File: src/rtl/if_fetch_stage_if.sv
// Fetch-side bus bundle: instruction-memory request/response plus the IF/ID valid/ready slot.
// master is the fetch stage; slave is the memory/decode side.
interface if_fetch_stage_if #(
  parameter int INST_WIDTH = 32
);
  logic                  imem_req;
  logic [INST_WIDTH-1:0] imem_addr;
  logic                  imem_gnt;
  logic                  imem_rvalid;
  logic [INST_WIDTH-1:0] imem_rdata;
  logic                  id_valid;
  logic                  id_ready;
  logic [INST_WIDTH-1:0] id_inst;
  logic [INST_WIDTH-1:0] id_pc;

  modport master (
    output imem_req, imem_addr, id_valid, id_inst, id_pc,
    input  imem_gnt, imem_rvalid, imem_rdata, id_ready
  );

  modport slave (
    input  imem_req, imem_addr, id_valid, id_inst, id_pc,
    output imem_gnt, imem_rvalid, imem_rdata, id_ready
  );
endinterface

File: src/rtl/if_fetch_stage.sv
// Instruction fetch stage: one memory request per PC, result held in a valid/ready IF/ID slot.
// Optional IF_MISALIGN_TRAP_EN adds a sticky fetch_misalign trap on misaligned PC loads.
module if_fetch_stage #(
  parameter int                    INST_WIDTH = 32,
  parameter logic [INST_WIDTH-1:0] RESET_PC   = {INST_WIDTH{1'b0}}
) (
  input  logic                  clk,
  input  logic                  rst_n,
  input  logic                  start,
  input  logic [INST_WIDTH-1:0] next_pc,
  input  logic                  pipelineFlush,
  output logic [INST_WIDTH-1:0] curr_pc,
  if_fetch_stage_if.master      bus
`ifdef IF_MISALIGN_TRAP_EN
  ,
  output logic                  fetch_misalign
`endif
);

  typedef enum logic [1:0] {IDLE, REQ, WAIT, HOLD} state_t;

  state_t state;
  logic   discard;
  logic   flush;
  logic   load_pc;
  logic   trap;
  logic   stall;

  assign flush         = pipelineFlush & start;
  assign load_pc       = flush | ((state == HOLD) & bus.id_ready);
  assign bus.imem_addr = curr_pc;

`ifdef IF_MISALIGN_TRAP_EN
  assign trap  = load_pc & (next_pc[1:0] != 2'b00);
  assign stall = fetch_misalign;
`else
  assign trap  = 1'b0;
  assign stall = 1'b0;
`endif

  always_ff @(posedge clk) begin
    if (!rst_n) begin
      state        <= IDLE;
      curr_pc      <= RESET_PC;
      bus.imem_req <= 1'b0;
      bus.id_valid <= 1'b0;
      bus.id_inst  <= '0;
      bus.id_pc    <= '0;
      discard      <= 1'b0;
`ifdef IF_MISALIGN_TRAP_EN
      fetch_misalign <= 1'b0;
`endif
    end else begin
      if (load_pc) curr_pc <= next_pc;

      case (state)
        IDLE: begin
          if (start && !stall) begin
            state        <= REQ;
            bus.imem_req <= 1'b1;
          end
        end

        REQ: begin
          // A grant coinciding with a flush belongs to the old PC: its data must be dropped.
          if (flush) begin
            if (bus.imem_gnt) begin
              discard      <= 1'b1;
              state        <= WAIT;
              bus.imem_req <= 1'b0;
            end
          end else if (bus.imem_gnt) begin
            state        <= WAIT;
            bus.imem_req <= 1'b0;
          end else if (!start) begin
            state        <= IDLE;
            bus.imem_req <= 1'b0;
          end
        end

        WAIT: begin
          // A response landing on the flush edge is stale, so it is dropped without arming discard.
          if (bus.imem_rvalid) begin
            if (discard || flush) begin
              discard      <= 1'b0;
              state        <= start ? REQ : IDLE;
              bus.imem_req <= start;
            end else begin
              bus.id_inst  <= bus.imem_rdata;
              bus.id_pc    <= curr_pc;
              bus.id_valid <= 1'b1;
              state        <= HOLD;
            end
          end else if (flush) begin
            discard <= 1'b1;
          end
        end

        HOLD: begin
          if (flush) begin
            bus.id_valid <= 1'b0;
            state        <= REQ;
            bus.imem_req <= 1'b1;
          end else if (bus.id_ready) begin
            bus.id_valid <= 1'b0;
            state        <= start ? REQ : IDLE;
            bus.imem_req <= start;
          end
        end

        default: state <= IDLE;
      endcase

`ifdef IF_MISALIGN_TRAP_EN
      // Misaligned PC load parks the stage; any in-flight response is then ignored in IDLE.
      if (trap) begin
        fetch_misalign <= 1'b1;
        state          <= IDLE;
        bus.imem_req   <= 1'b0;
        discard        <= 1'b0;
      end
`endif
    end
  end

endmodule

File: src/flat_wrapper.sv
// flat-port wrapper written by rule: the top's interface ports become plain ports
module if_fetch_stage_flat 
#(
  parameter int                    INST_WIDTH = 32,
  parameter logic [INST_WIDTH-1:0] RESET_PC   = {INST_WIDTH{1'b0}}
)
  (clk, rst_n, start, next_pc, pipelineFlush, curr_pc, bus_imem_req, bus_imem_addr, bus_id_valid, bus_id_inst, bus_id_pc, bus_imem_gnt, bus_imem_rvalid, bus_imem_rdata, bus_id_ready);
  if_fetch_stage_if #(.INST_WIDTH(INST_WIDTH)) bus_i ();
  input  logic clk;
  input  logic rst_n;
  input  logic start;
  input  logic [INST_WIDTH-1:0] next_pc;
  input  logic pipelineFlush;
  output logic [INST_WIDTH-1:0] curr_pc;
  output wire logic [$bits(bus_i.imem_req)-1:0] bus_imem_req;
  output wire logic [$bits(bus_i.imem_addr)-1:0] bus_imem_addr;
  output wire logic [$bits(bus_i.id_valid)-1:0] bus_id_valid;
  output wire logic [$bits(bus_i.id_inst)-1:0] bus_id_inst;
  output wire logic [$bits(bus_i.id_pc)-1:0] bus_id_pc;
  input wire logic [$bits(bus_i.imem_gnt)-1:0] bus_imem_gnt;
  input wire logic [$bits(bus_i.imem_rvalid)-1:0] bus_imem_rvalid;
  input wire logic [$bits(bus_i.imem_rdata)-1:0] bus_imem_rdata;
  input wire logic [$bits(bus_i.id_ready)-1:0] bus_id_ready;
  assign bus_imem_req = bus_i.imem_req;
  assign bus_imem_addr = bus_i.imem_addr;
  assign bus_id_valid = bus_i.id_valid;
  assign bus_id_inst = bus_i.id_inst;
  assign bus_id_pc = bus_i.id_pc;
  assign bus_i.imem_gnt = bus_imem_gnt;
  assign bus_i.imem_rvalid = bus_imem_rvalid;
  assign bus_i.imem_rdata = bus_imem_rdata;
  assign bus_i.id_ready = bus_id_ready;
  if_fetch_stage #(.INST_WIDTH(INST_WIDTH), .RESET_PC(RESET_PC)) u_core (.clk(clk), .rst_n(rst_n), .start(start), .next_pc(next_pc), .pipelineFlush(pipelineFlush), .curr_pc(curr_pc), .bus(bus_i));
endmodule
File: config.mk
export PLATFORM = asap7
export DESIGN_NAME = if_fetch_stage_flat
export DESIGN_NICKNAME = d
export VERILOG_FILES = /design/src/rtl/if_fetch_stage_if.sv /design/src/rtl/if_fetch_stage.sv /design/src/flat_wrapper.sv
export SDC_FILE = /design/constraint.sdc
export NUM_CORES = 1
export LEC_CHECK = 0
export BUFFER_PORTS_ARGS = -buffer_cell BUFx2_ASAP7_75t_R
export CORE_MARGIN = 1.2
export CORE_UTILIZATION = 35
export CORNER = WC
export CTS_CLUSTER_DIAMETER = 15
export CTS_CLUSTER_SIZE = 24
export DETAILED_ROUTE_END_ITERATION = 10
export SETUP_SLACK_MARGIN = 2.0
export SYNTH_ARGS = -nofsm -noshare
export SYNTH_HDL_FRONTEND = slang
export SYNTH_SLANG_ARGS = --single-unit
File: constraint.sdc
# times in ps, capacitances in fF
create_clock -name clk -period 710 [get_ports clk]
set_input_delay 35.5 -clock clk [delete_from_list [all_inputs] [get_ports clk]]
set_output_delay 35.5 -clock clk [all_outputs]
set_load 10 [all_outputs]
==> results by group, run 1 <==
Run status
  – Status: complete, no violations

Cells and area
  – Final Util: between 40% and 50%
  – Sequential cell area: 29.5 um2
  – Most frequent cells in the layout: BUFx2, INVx1, OA211x2, DFFHQNx1, AO21x1
  – Area Overhead vs Synth: 19.1%
  – Fill cells: 955
  – Final net count: slightly above 800
  – Antenna cells: 0
  – Share of cells above drive strength 1: 58.3%
  – Multi-input combinational cell area: about 23 um2
  – Most common cell after layout, fill and taps aside: BUFx2

Global route
  – First-pass GRT wire length: 2560 um
  – Largest net degree at the start of global routing: 67
  – Total Routing Usage GR: approximately 7%
  – Number of global-route vias before repair: between 4k and 5k
  – GRT overflow: 0

Synthesis
  – Count of different cell masters after synthesis: 24
  – Asr flop ratio synth: 0%
  – Synthesized area: 70.9 um2
  – Share of the synthesized area in the top cell type: around two fifths
  – Mapped Cells: 594
  – Avg Cell Area, Syn: 0.119 um2
  – Synth Register Bits: 101
  – Yosys warns: 1
  – Seq/Total Area, Yosys: 41.5%
  – Largest cells by area after synthesis: DFFHQNx1, OA211x2, BUFx3
  – Dominant synthesized flop cell: DFFHQNx1
  – Syn_nets: ~670
  – Largest area contributor in the netlist: DFFHQNx1

Floorplan
  – Die width: 16.6 um
  – Total die area: 277 um2
  – Die Ht: 16.6 um
  – Row Count: 52
  – Core box area: 199 um2
  – Initial cell density of the core: 35.7%
  – Ports: 201

Setup path
  – Data arrival, critical path: 584 ps
  – Crit Path Category: flop to flop
  – CP Capture Type: flop
  – Crit-path leading delay family: buffers and inverters
  – Crit start category: flop
  – Critical-path top delay cell: BUFx3
  – Maximum fanout along the worst path: 66
  – Cell chain of the critical path: INVx3 -> AND4x2 -> BUFx3 -> INVx1 -> NAND3x1 -> OA211x2
  – CP bufs+invs: 3
  – Critical path required time: 787 ps
  – CP max stage delay: 129 ps

Timing
  – Worst-Margin Slew: 253 ps
  – Setup Skew: about 8.4 ps
  – Min cycle time layout: 507 ps
  – TNS Setup: 0 ps
  – Worst hold slack: 8.95 ps
  – Rel. slew slack: 20.9%
  – Final Max Slew Viols: 0
  – Maximum clock frequency: between 1500 and 2000 MHz
  – RSZ-0062 raised after global routing: false
  – Final Hold Viols: 0
  – Fin crit share: 71.4%
  – Final Setup Violations: 0

Detailed routing
  – Final wirelength: 1720 um
  – Drt initial violations: 92
  – M3 wire len: 764 um
  – Post-route ant nets: 0
  – Via density: 6.34
  – DR vias: around 5.5k
  – Wl on M2: around 700 um
  – Wirelength per Cell: approximately 2 um
  – Detailed-route DRC error count: 0
  – DRT Pass-1 Iters: 3
  – Routed wl M4: between 150 and 200 um

Clocking
  – Root Buffer: BUFx4
  – Clk sinks: 101
  – Clock slew at reported path FFs: between 40 and 50 ps
  – CTS tree: built
  – Worst skew pair latency: a little under 100 ps
  – CTS Buf Count: 9
  – CTS max path bufs: 2
  – Setup bufs post-CTS: 0
  – Htree depth: 3

Power and ir drop
  – P_leak: between 1000 and 1500 nW
  – Pwr dens: 3950 nW/um2
  – IR drop worst, VDD: 1060 uV

Job
  – Max-Cap Viols: 0

Place
  – Gpl congestion: ~0.53
  – HPWL after DPL: about 1100 um
  – IO buf count: 200

Hold path
  – Worst min path class: input port to flop
flip-flops by register name (all words and copies together), names as in the netlist:
signal,cells
u_core.bus.id_inst,32
u_core.bus.id_pc,32
u_core.bus.id_valid,1
u_core.bus.imem_addr,32
u_core.bus.imem_req,1
u_core.discard,1
u_core.state,2
worst min-delay path: stages:
cell and delay, ps:
BUFx2 23, BUFx2 26, OA211x2 46
cell usage after synthesis (2+ instances only):
cell type,n
AOI211x1,2
OR2x2,2
OA211x2,101
AO21x1,66
NAND2x1,4
BUFx6f,8
OR3x1,33
BUFx2,76
BUFx3,83
INVx1,102
BUFx4f,3
NOR2x1,2
DFFHQNx1,101
layout make-up:
class / instances / area share [%]
Clock inverter: 4 / 0.397
Timing Repair Buffer: 315 / 27.3
Tap cell: 104 / 3.59
Inverter: 103 / 5.37
Clock buffer: 12 / 1.71
Multi-Input combinational cell: 220 / 26.8
Sequential cell: 101 / 34.9
final timing paths:
check	cells after the start	slack [ps]	from	endpoint
hold reg to reg	1	86	u_core.bus.id_valid$_SDFFE_PN0P_	u_core.bus.id_valid$_SDFFE_PN0P_
setup / recovery	6	203	u_core.state[1]$_SDFFE_PN0P_	u_core.state[0]$_SDFFE_PN0P_
hold / removal	3	9	bus_imem_rdata[8]	u_core.bus.id_inst[8]$_SDFFE_PN0P_
setup reg to reg	6	203	u_core.state[1]$_SDFFE_PN0P_	u_core.state[0]$_SDFFE_PN0P_
per-stage QoR:
stage	cell area, um2	std cells	worst slack [ps]	total power [mW]
after CTS	81.6	820	203	0.333
after global placement	74.8	735	217	0.255
final	84.5	859	203	0.334
after global routing	84.5	859	181	0.344
after floorplan	70.9	594	320	0.249
after detailed placement	74.8	735	211	0.256
logic make-up after synthesis:
kind of cell | after synthesis | share of synthesized area, %
DFF | 101 | 41.5
AOI/OAI and AO/OA | 172 | 25.8
and+or+nand+nor | 48 | 6.13
buffers and inverters | 273 | 26.6
power breakdown:
group	switching (mW)	internal, mW
registers	0.00298	0.145
logic	0.0693	0.0393
clock network	0.0448	0.0315
what timing repair did:
item	in CTS	in global routing
gates resized for setup	0	0
setup endpoints to repair	0	0
hold endpoints to repair	67	39
hold buffers	69	39
metal layers:
metal | part of all wire (%) | vias up | track usage, %
M7 | 0 | - | 0
M2 | 41 | 2814 | 16.5
M3 | 45 | 388 | 13.1
M6 | 0 | 0 | 0
M5 | 4.9 | 0 | 2.96
M1 | - | 2142 | -
M4 | 9.9 | 106 | 2.67
No activity file was read; power rests on OpenSTA's default activity.
==> run 2, diff against run 1 <==
Clock period 710 ps to 470 ps, I/O delays scaled along.
==> run 2 against run 1 <==
Against the previous run:
- non-clock buffer count grew 33
- worst hold slack worse by 1.7 ps
- power increased by 62%
- worst setup slack got worse by 140 ps
- critical endpoint is now u_core.bus.imem_addr[0]$_SDFFE_PN0P_
==> results by group, run 2 (same netlist as run 1, synthesis figures left out) <==
Timing
  – Fin crit share: 86.8% (was 71.4%)
  – PnR worst setup slack: 62.1 ps (was 203 ps)
  – Rel. slew slack: 31.5% (was 20.9%)
  – Maximum clock frequency: 2450 MHz (was 1970 MHz)
  – Worst-Margin Slew: 219 ps (was 253 ps)
  – RSZ-0062 raised after global routing: false (unchanged)
  – Min cycle time layout: 408 ps (was 507 ps)
  – Final Setup Violations: 0 (unchanged)
  – Final Hold Viols: 0 (unchanged)
  – TNS Setup: 0 ps (unchanged)
  – Final Max Slew Viols: 0 (unchanged)
  – Setup Skew: 8.46 ps (was 8.42 ps)

Cells and area
  – Antenna cells: 0 (unchanged)
  – Sequential cell area: 29.5 um2 (unchanged)
  – Final net count: 854 (was 821)
  – Most common cell after layout, fill and taps aside: BUFx2 (unchanged)
  – Area Overhead vs Synth: 23.7% (was 19.1%)
  – Most frequent cells in the layout: BUFx2, INVx1, OA211x2, DFFHQNx1, AO21x1 (unchanged)
  – Multi-input combinational cell area: 22.6 um2 (unchanged)
  – Fill cells: 972 (was 955)
  – Share of cells above drive strength 1: 60.0% (was 58.3%)

Clocking
  – Setup bufs post-CTS: 0 (unchanged)
  – Clock slew at reported path FFs: 46 ps (was 43 ps)
  – CTS resizes: 0 (unchanged)
  – CTS max path bufs: 2 (unchanged)
  – Htree depth: 3 (unchanged)
  – Root Buffer: BUFx4 (unchanged)
  – Clk sinks: 101 (unchanged)
  – CTS Buf Count: 9 (unchanged)
  – Worst skew pair latency: 99 ps (was 98 ps)
  – CTS tree: built (unchanged)

Detailed routing
  – DRT Pass-1 Iters: 4 (was 3)
  – DR vias: 5,675 (was 5,450)
  – Detailed-route DRC error count: 0 (unchanged)
  – Wirelength per Cell: 1.95 um (was 2.00 um)
  – Drt initial violations: 96 (was 92)
  – Post-route ant nets: 0 (unchanged)
  – Via density: 6.37 (was 6.34)
  – Final wirelength: 1740 um (was 1720 um)

Floorplan
  – Core box area: 199 um2 (unchanged)
  – Die width: 16.6 um (unchanged)
  – Initial cell density of the core: 35.7% (unchanged)
  – Row Count: 52 (unchanged)
  – Ports: 201 (unchanged)
  – Die Ht: 16.6 um (unchanged)
  – Total die area: 277 um2 (unchanged)

Setup path
  – CP Capture Type: flop (unchanged)
  – Reg-to-reg critical path endpoint: u_core.bus.imem_addr[0]$_SDFFE_PN0P_ (was u_core.state[0]$_SDFFE_PN0P_)
  – Reg-to-reg critical path startpoint: u_core.state[0]$_SDFFE_PN0P_ (was u_core.state[1]$_SDFFE_PN0P_)
  – Worst setup path end: u_core.bus.imem_addr[0]$_SDFFE_PN0P_ (was u_core.state[0]$_SDFFE_PN0P_)
  – R2R cell count: 5 (was 6)
  – Crit Path Category: flop to flop (unchanged)
  – Critical-path top delay cell: DFFHQNx1 (was BUFx3)
  – Cell chain of the critical path: INVx1 -> AND3x2 -> BUFx2 -> OR3x1 -> OA211x2 (was INVx3 -> AND4x2 -> BUFx3 -> INVx1 -> NAND3x1 -> OA211x2)
  – Critical path required time: 545 ps (was 787 ps)
  – CP max stage delay: 111 ps (was 129 ps)
  – Setup crit start: u_core.state[0]$_SDFFE_PN0P_ (was u_core.state[1]$_SDFFE_PN0P_)
  – Maximum fanout along the worst path: 32 (was 66)
  – R2R Setup Slk: 62 ps (was 203 ps)
  – Crit start category: flop (unchanged)
  – Data arrival, critical path: 483 ps (was 584 ps)

Hold path
  – Worst min path class: input port to flop (unchanged)

Place
  – HPWL after DPL: 1170 um (was 1120 um)
  – Gpl congestion: 0.534 (was 0.526)
  – Pre-CTS setup slack: 74.9 ps (was 211 ps)
  – IO buf count: 200 (unchanged)

Global route
  – GRT overflow: 0 (unchanged)
  – Number of global-route vias before repair: 5,381 (was 4,979)
  – Largest net degree at the start of global routing: 59 (was 67)
  – Total Routing Usage GR: 7.48% (was 7.16%)
  – First-pass GRT wire length: 2710 um (was 2560 um)

Run status
  – Status: complete, no violations (unchanged)

Power and ir drop
  – IR drop worst, VDD: 1880 uV (was 1060 uV)
  – Sw Share: 33.0% (was 35.1%)
  – Comb power frac: 31.3% (was 32.8%)
  – P_leak: 1230 nW (was 1170 nW)
  – Seq pwr share: 41.1% (was 44.3%)
  – Pwr dens: 6180 nW/um2 (was 3950 nW/um2)
  – P_int: 0.362 mW (was 0.216 mW)
  – Clock Power Share: 27.6% (was 22.9%)
  – Sw power: 0.179 mW (was 0.117 mW)

Job
  – Max-Cap Viols: 0 (unchanged)
run 2: worst max-delay path, delay by kind of cell (launching register included):
| family | cells | cell delay, ps |
|---|---|---|
| buffers and inverters | 2 | 129 |
| flip-flops | 1 | 111 |
| AND/OR/NAND/NOR | 2 | 101 |
| AO/OA/AOI/OAI | 1 | 38 |
run 2: power groups by stage:
stage	logic (mW)	clock network [mW]	registers (mW)
6_report	0.170	0.149	0.223
4_1_cts	0.170	0.151	0.223
5_1_grt	0.176	0.157	0.224
2_1_floorplan	0.144	0	0.232
3_5_place_dp	0.155	0	0.232
3_3_place_gp	0.154	0	0.232
run 2: metal layers:
layer	track usage [%]	routed length, um	vias to the layer above
M1	-	-	2207
M2	16.6	684	2959
M3	14.5	797	406
M4	2.89	175	103
M5	2.58	77	0
M6	0	0	0
M7	0	0	-
run 2: worst min-delay path by stage:
| stage | start | endpoint | slack [ps] | cells past startpoint |
|---|---|---|---|---|
| floorplan | pipelineFlush | u_core.discard$_SDFFE_PN0P_ | 46 | 2 |
| global placement | pipelineFlush | u_core.discard$_SDFFE_PN0P_ | 78 | 3 |
| detailed placement | bus_imem_rdata[23] | u_core.bus.id_inst[23]$_SDFFE_PN0P_ | 80 | 2 |
| CTS | bus_imem_rvalid | u_core.state[1]$_SDFFE_PN0P_ | 5 | 4 |
| global route | bus_imem_rvalid | u_core.state[1]$_SDFFE_PN0P_ | 3 | 4 |
| finish | bus_imem_rvalid | u_core.state[1]$_SDFFE_PN0P_ | 7 | 4 |
run 2: cell type report:
type                       instances  share of cell area (%)
clock buffer                      13                    2.63
clock inverter                     2                   0.216
inverter                         103                    5.17
multi-input combinational        220                    25.8
sequential                       101                    33.6
tap                              104                    3.46
timing repair buffer             348                    29.2
run 2: through the flow:
stage | instances | area [um2] | util [%] | hold WS [ps] | power (mW)
global route | 891 | 87.7 | 44.2 | 3.16 | 0.556
global placement | 741 | 75.4 | 37.9 | 78.4 | 0.386
CTS | 891 | 87.7 | 44.2 | 4.58 | 0.544
floorplan | 594 | 70.9 | - | 46.1 | 0.376
finish | 891 | 87.7 | 44.2 | 7.20 | 0.542
detailed placement | 741 | 75.4 | 37.9 | 79.6 | 0.387
run 2: timing repair:
item,in CTS,in global routing
hold buffers,135,0
endpoints found under the hold margin,67,0
endpoints found under the setup margin,0,0
==> run 3, diff against run 2 <==
Settings changed: CORE_UTILIZATION 35 to 51, PLACE_DENSITY from default to 0.82.
==> run 3 against run 2 <==
Against the previous run:
- routed wire length is 3.2% lower
- count of clock-buffer cells in the layout is 2 higher
- design area is 0.76% lower
- first-iteration DRC count is 58% higher
- via count is 1.3% higher
- sequential share of layout area is 0.26 points higher
- largest power group unchanged
==> results by group, run 3 (same netlist as run 1, synthesis figures left out) <==
Clocking
  – CTS tree: built (unchanged)
  – Worst skew pair latency: 96 ps (was 99 ps)
  – Htree depth: 3 (unchanged)
  – CTS resizes: 0 (unchanged)
  – Clk sinks: 101 (unchanged)
  – CTS max path bufs: 2 (unchanged)
  – Setup bufs post-CTS: 0 (unchanged)
  – Root Buffer: BUFx4 (unchanged)
  – CTS Buf Count: 9 (unchanged)
  – Clock slew at reported path FFs: 44 ps (was 46 ps)

Timing
  – Worst hold slack: 15.6 ps (was 7.20 ps)
  – Worst-Margin Slew: 244 ps (was 219 ps)
  – Fin crit share: 88.0% (was 86.8%)
  – RSZ-0062 raised after global routing: false (unchanged)
  – Final Setup Violations: 0 (unchanged)
  – Rel. slew slack: 23.7% (was 31.5%)
  – Maximum clock frequency: 2420 MHz (was 2450 MHz)
  – Final Max Slew Viols: 0 (unchanged)
  – Final Hold Viols: 0 (unchanged)
  – PnR worst setup slack: 56.6 ps (was 62.1 ps)
  – Min cycle time layout: 413 ps (was 408 ps)
  – Setup Skew: 6.21 ps (was 8.46 ps)
  – TNS Setup: 0 ps (unchanged)

Cells and area
  – Sequential cell area: 29.5 um2 (unchanged)
  – Final Util: 64.0% (was 44.2%)
  – Fill cells: 678 (was 972)
  – Final instance area: 87.0 um2 (was 87.7 um2)
  – Finished Layout Cells: 872 (was 891)
  – Share of cells above drive strength 1: 59.9% (was 60.0%)
  – Multi-input combinational cell area: 22.6 um2 (unchanged)
  – Most common cell after layout, fill and taps aside: BUFx2 (unchanged)
  – Final net count: 852 (was 854)
  – Area Overhead vs Synth: 22.7% (was 23.7%)
  – Antenna cells: 0 (unchanged)
  – Most frequent cells in the layout: BUFx2, INVx1, OA211x2, DFFHQNx1, AO21x1 (unchanged)

Setup path
  – Crit-path leading delay family: buffers and inverters (unchanged)
  – CP max stage delay: 112 ps (was 111 ps)
  – CP bufs+invs: 2 (unchanged)
  – Crit Path Category: flop to flop (unchanged)
  – Crit start category: flop (unchanged)
  – Data arrival, critical path: 487 ps (was 483 ps)
  – CP Capture Type: flop (unchanged)
  – Critical-path top delay cell: DFFHQNx1 (unchanged)
  – Maximum fanout along the worst path: 32 (unchanged)
  – Cell chain of the critical path: INVx1 -> AND3x2 -> BUFx3 -> OR3x1 -> OA211x2 (was INVx1 -> AND3x2 -> BUFx2 -> OR3x1 -> OA211x2)
  – Critical path required time: 544 ps (was 545 ps)

Global route
  – First-pass GRT wire length: 2540 um (was 2710 um)
  – Largest net degree at the start of global routing: 64 (was 59)
  – Number of global-route vias before repair: 5,399 (was 5,381)
  – GRT overflow: 0 (unchanged)
  – Total Routing Usage GR: 9.88% (was 7.48%)

Floorplan
  – Ports: 201 (unchanged)
  – Die width: 14.2 um (was 16.6 um)
  – Row Count: 43 (was 52)
  – Initial cell density of the core: 52.1% (was 35.7%)
  – Total die area: 201 um2 (was 277 um2)
  – Die Ht: 14.2 um (was 16.6 um)
  – Core box area: 136 um2 (was 199 um2)

Detailed routing
  – DRT Pass-1 Iters: 4 (unchanged)
  – Wirelength per Cell: 1.93 um (was 1.95 um)
  – DR vias: 5,750 (was 5,675)
  – Post-route ant nets: 0 (unchanged)
  – Via density: 6.59 (was 6.37)
  – Drt initial violations: 152 (was 96)
  – Final wirelength: 1680 um (was 1740 um)
  – Detailed-route DRC error count: 0 (unchanged)

Place
  – Gpl congestion: 0.559 (was 0.534)
  – IO buf count: 200 (unchanged)
  – HPWL after DPL: 1110 um (was 1170 um)
  – Placed Area: 74.6 um2 (was 75.4 um2)
  – Pre-CTS setup slack: 68.3 ps (was 74.9 ps)
  – Post-Place Cells: 720 (was 741)

Power and ir drop
  – Post-layout power: 0.542 mW (about the same)
  – P_leak: 1220 nW (was 1230 nW)
  – Pwr dens: 6230 nW/um2 (was 6180 nW/um2)
  – IR drop worst, VDD: 2820 uV (was 1880 uV)

Run status
  – Status: complete, no violations (unchanged)

Job
  – Max-Cap Viols: 0 (unchanged)

Hold path
  – Worst min path class: input port to flop (unchanged)
[run 3: layer usage]
layer	part of all wire, %	routed length, um	global-route usage, %
M2	34	566	20.6
M3	48	808	20.1
M4	13	219	3.83
M5	5.1	86	3.70
M6	0	0	0
M7	0	0	0
[run 3: area by class of cell]
type / count / area share, %
clock buffers: 15 / 2.80
clock inverters: 1 / 0.134
inverters: 103 / 5.21
multi-input cells: 220 / 26.0
flip-flops and latches: 101 / 33.8
well taps: 86 / 2.88
repair buffers: 346 / 29.2
[run 3: timing repair]
action                     CTS  global route
hold endpoints to repair    67             0
hold buffers               136             0
setup endpoints to repair    0             0
[run 3: path summary, 6_finish.rpt]
path	start	to	slack (ps)	cells after the start
min	bus_imem_rvalid	u_core.bus.id_pc[28]$_SDFFE_PN0P_	16	3
min reg2reg	u_core.bus.id_valid$_SDFFE_PN0P_	u_core.bus.id_valid$_SDFFE_PN0P_	88	1
max reg2reg	u_core.state[0]$_SDFFE_PN0P_	u_core.bus.imem_addr[7]$_SDFFE_PN0P_	57	5
max	u_core.state[0]$_SDFFE_PN0P_	u_core.bus.imem_addr[7]$_SDFFE_PN0P_	57	5
[run 3: where the power goes]
part	switching, mW	internal (mW)
sequential	0.00426	0.219
combinational	0.106	0.0620
clock	0.0675	0.0817
total	0.178	0.362
[run 3: worst register-to-register path, delay by kind of cell (launching register included)]
family / cells / stage delay, ps
buf+inv: 2 / 128
simple gates: 2 / 113
flops: 1 / 112
compound gates: 1 / 40
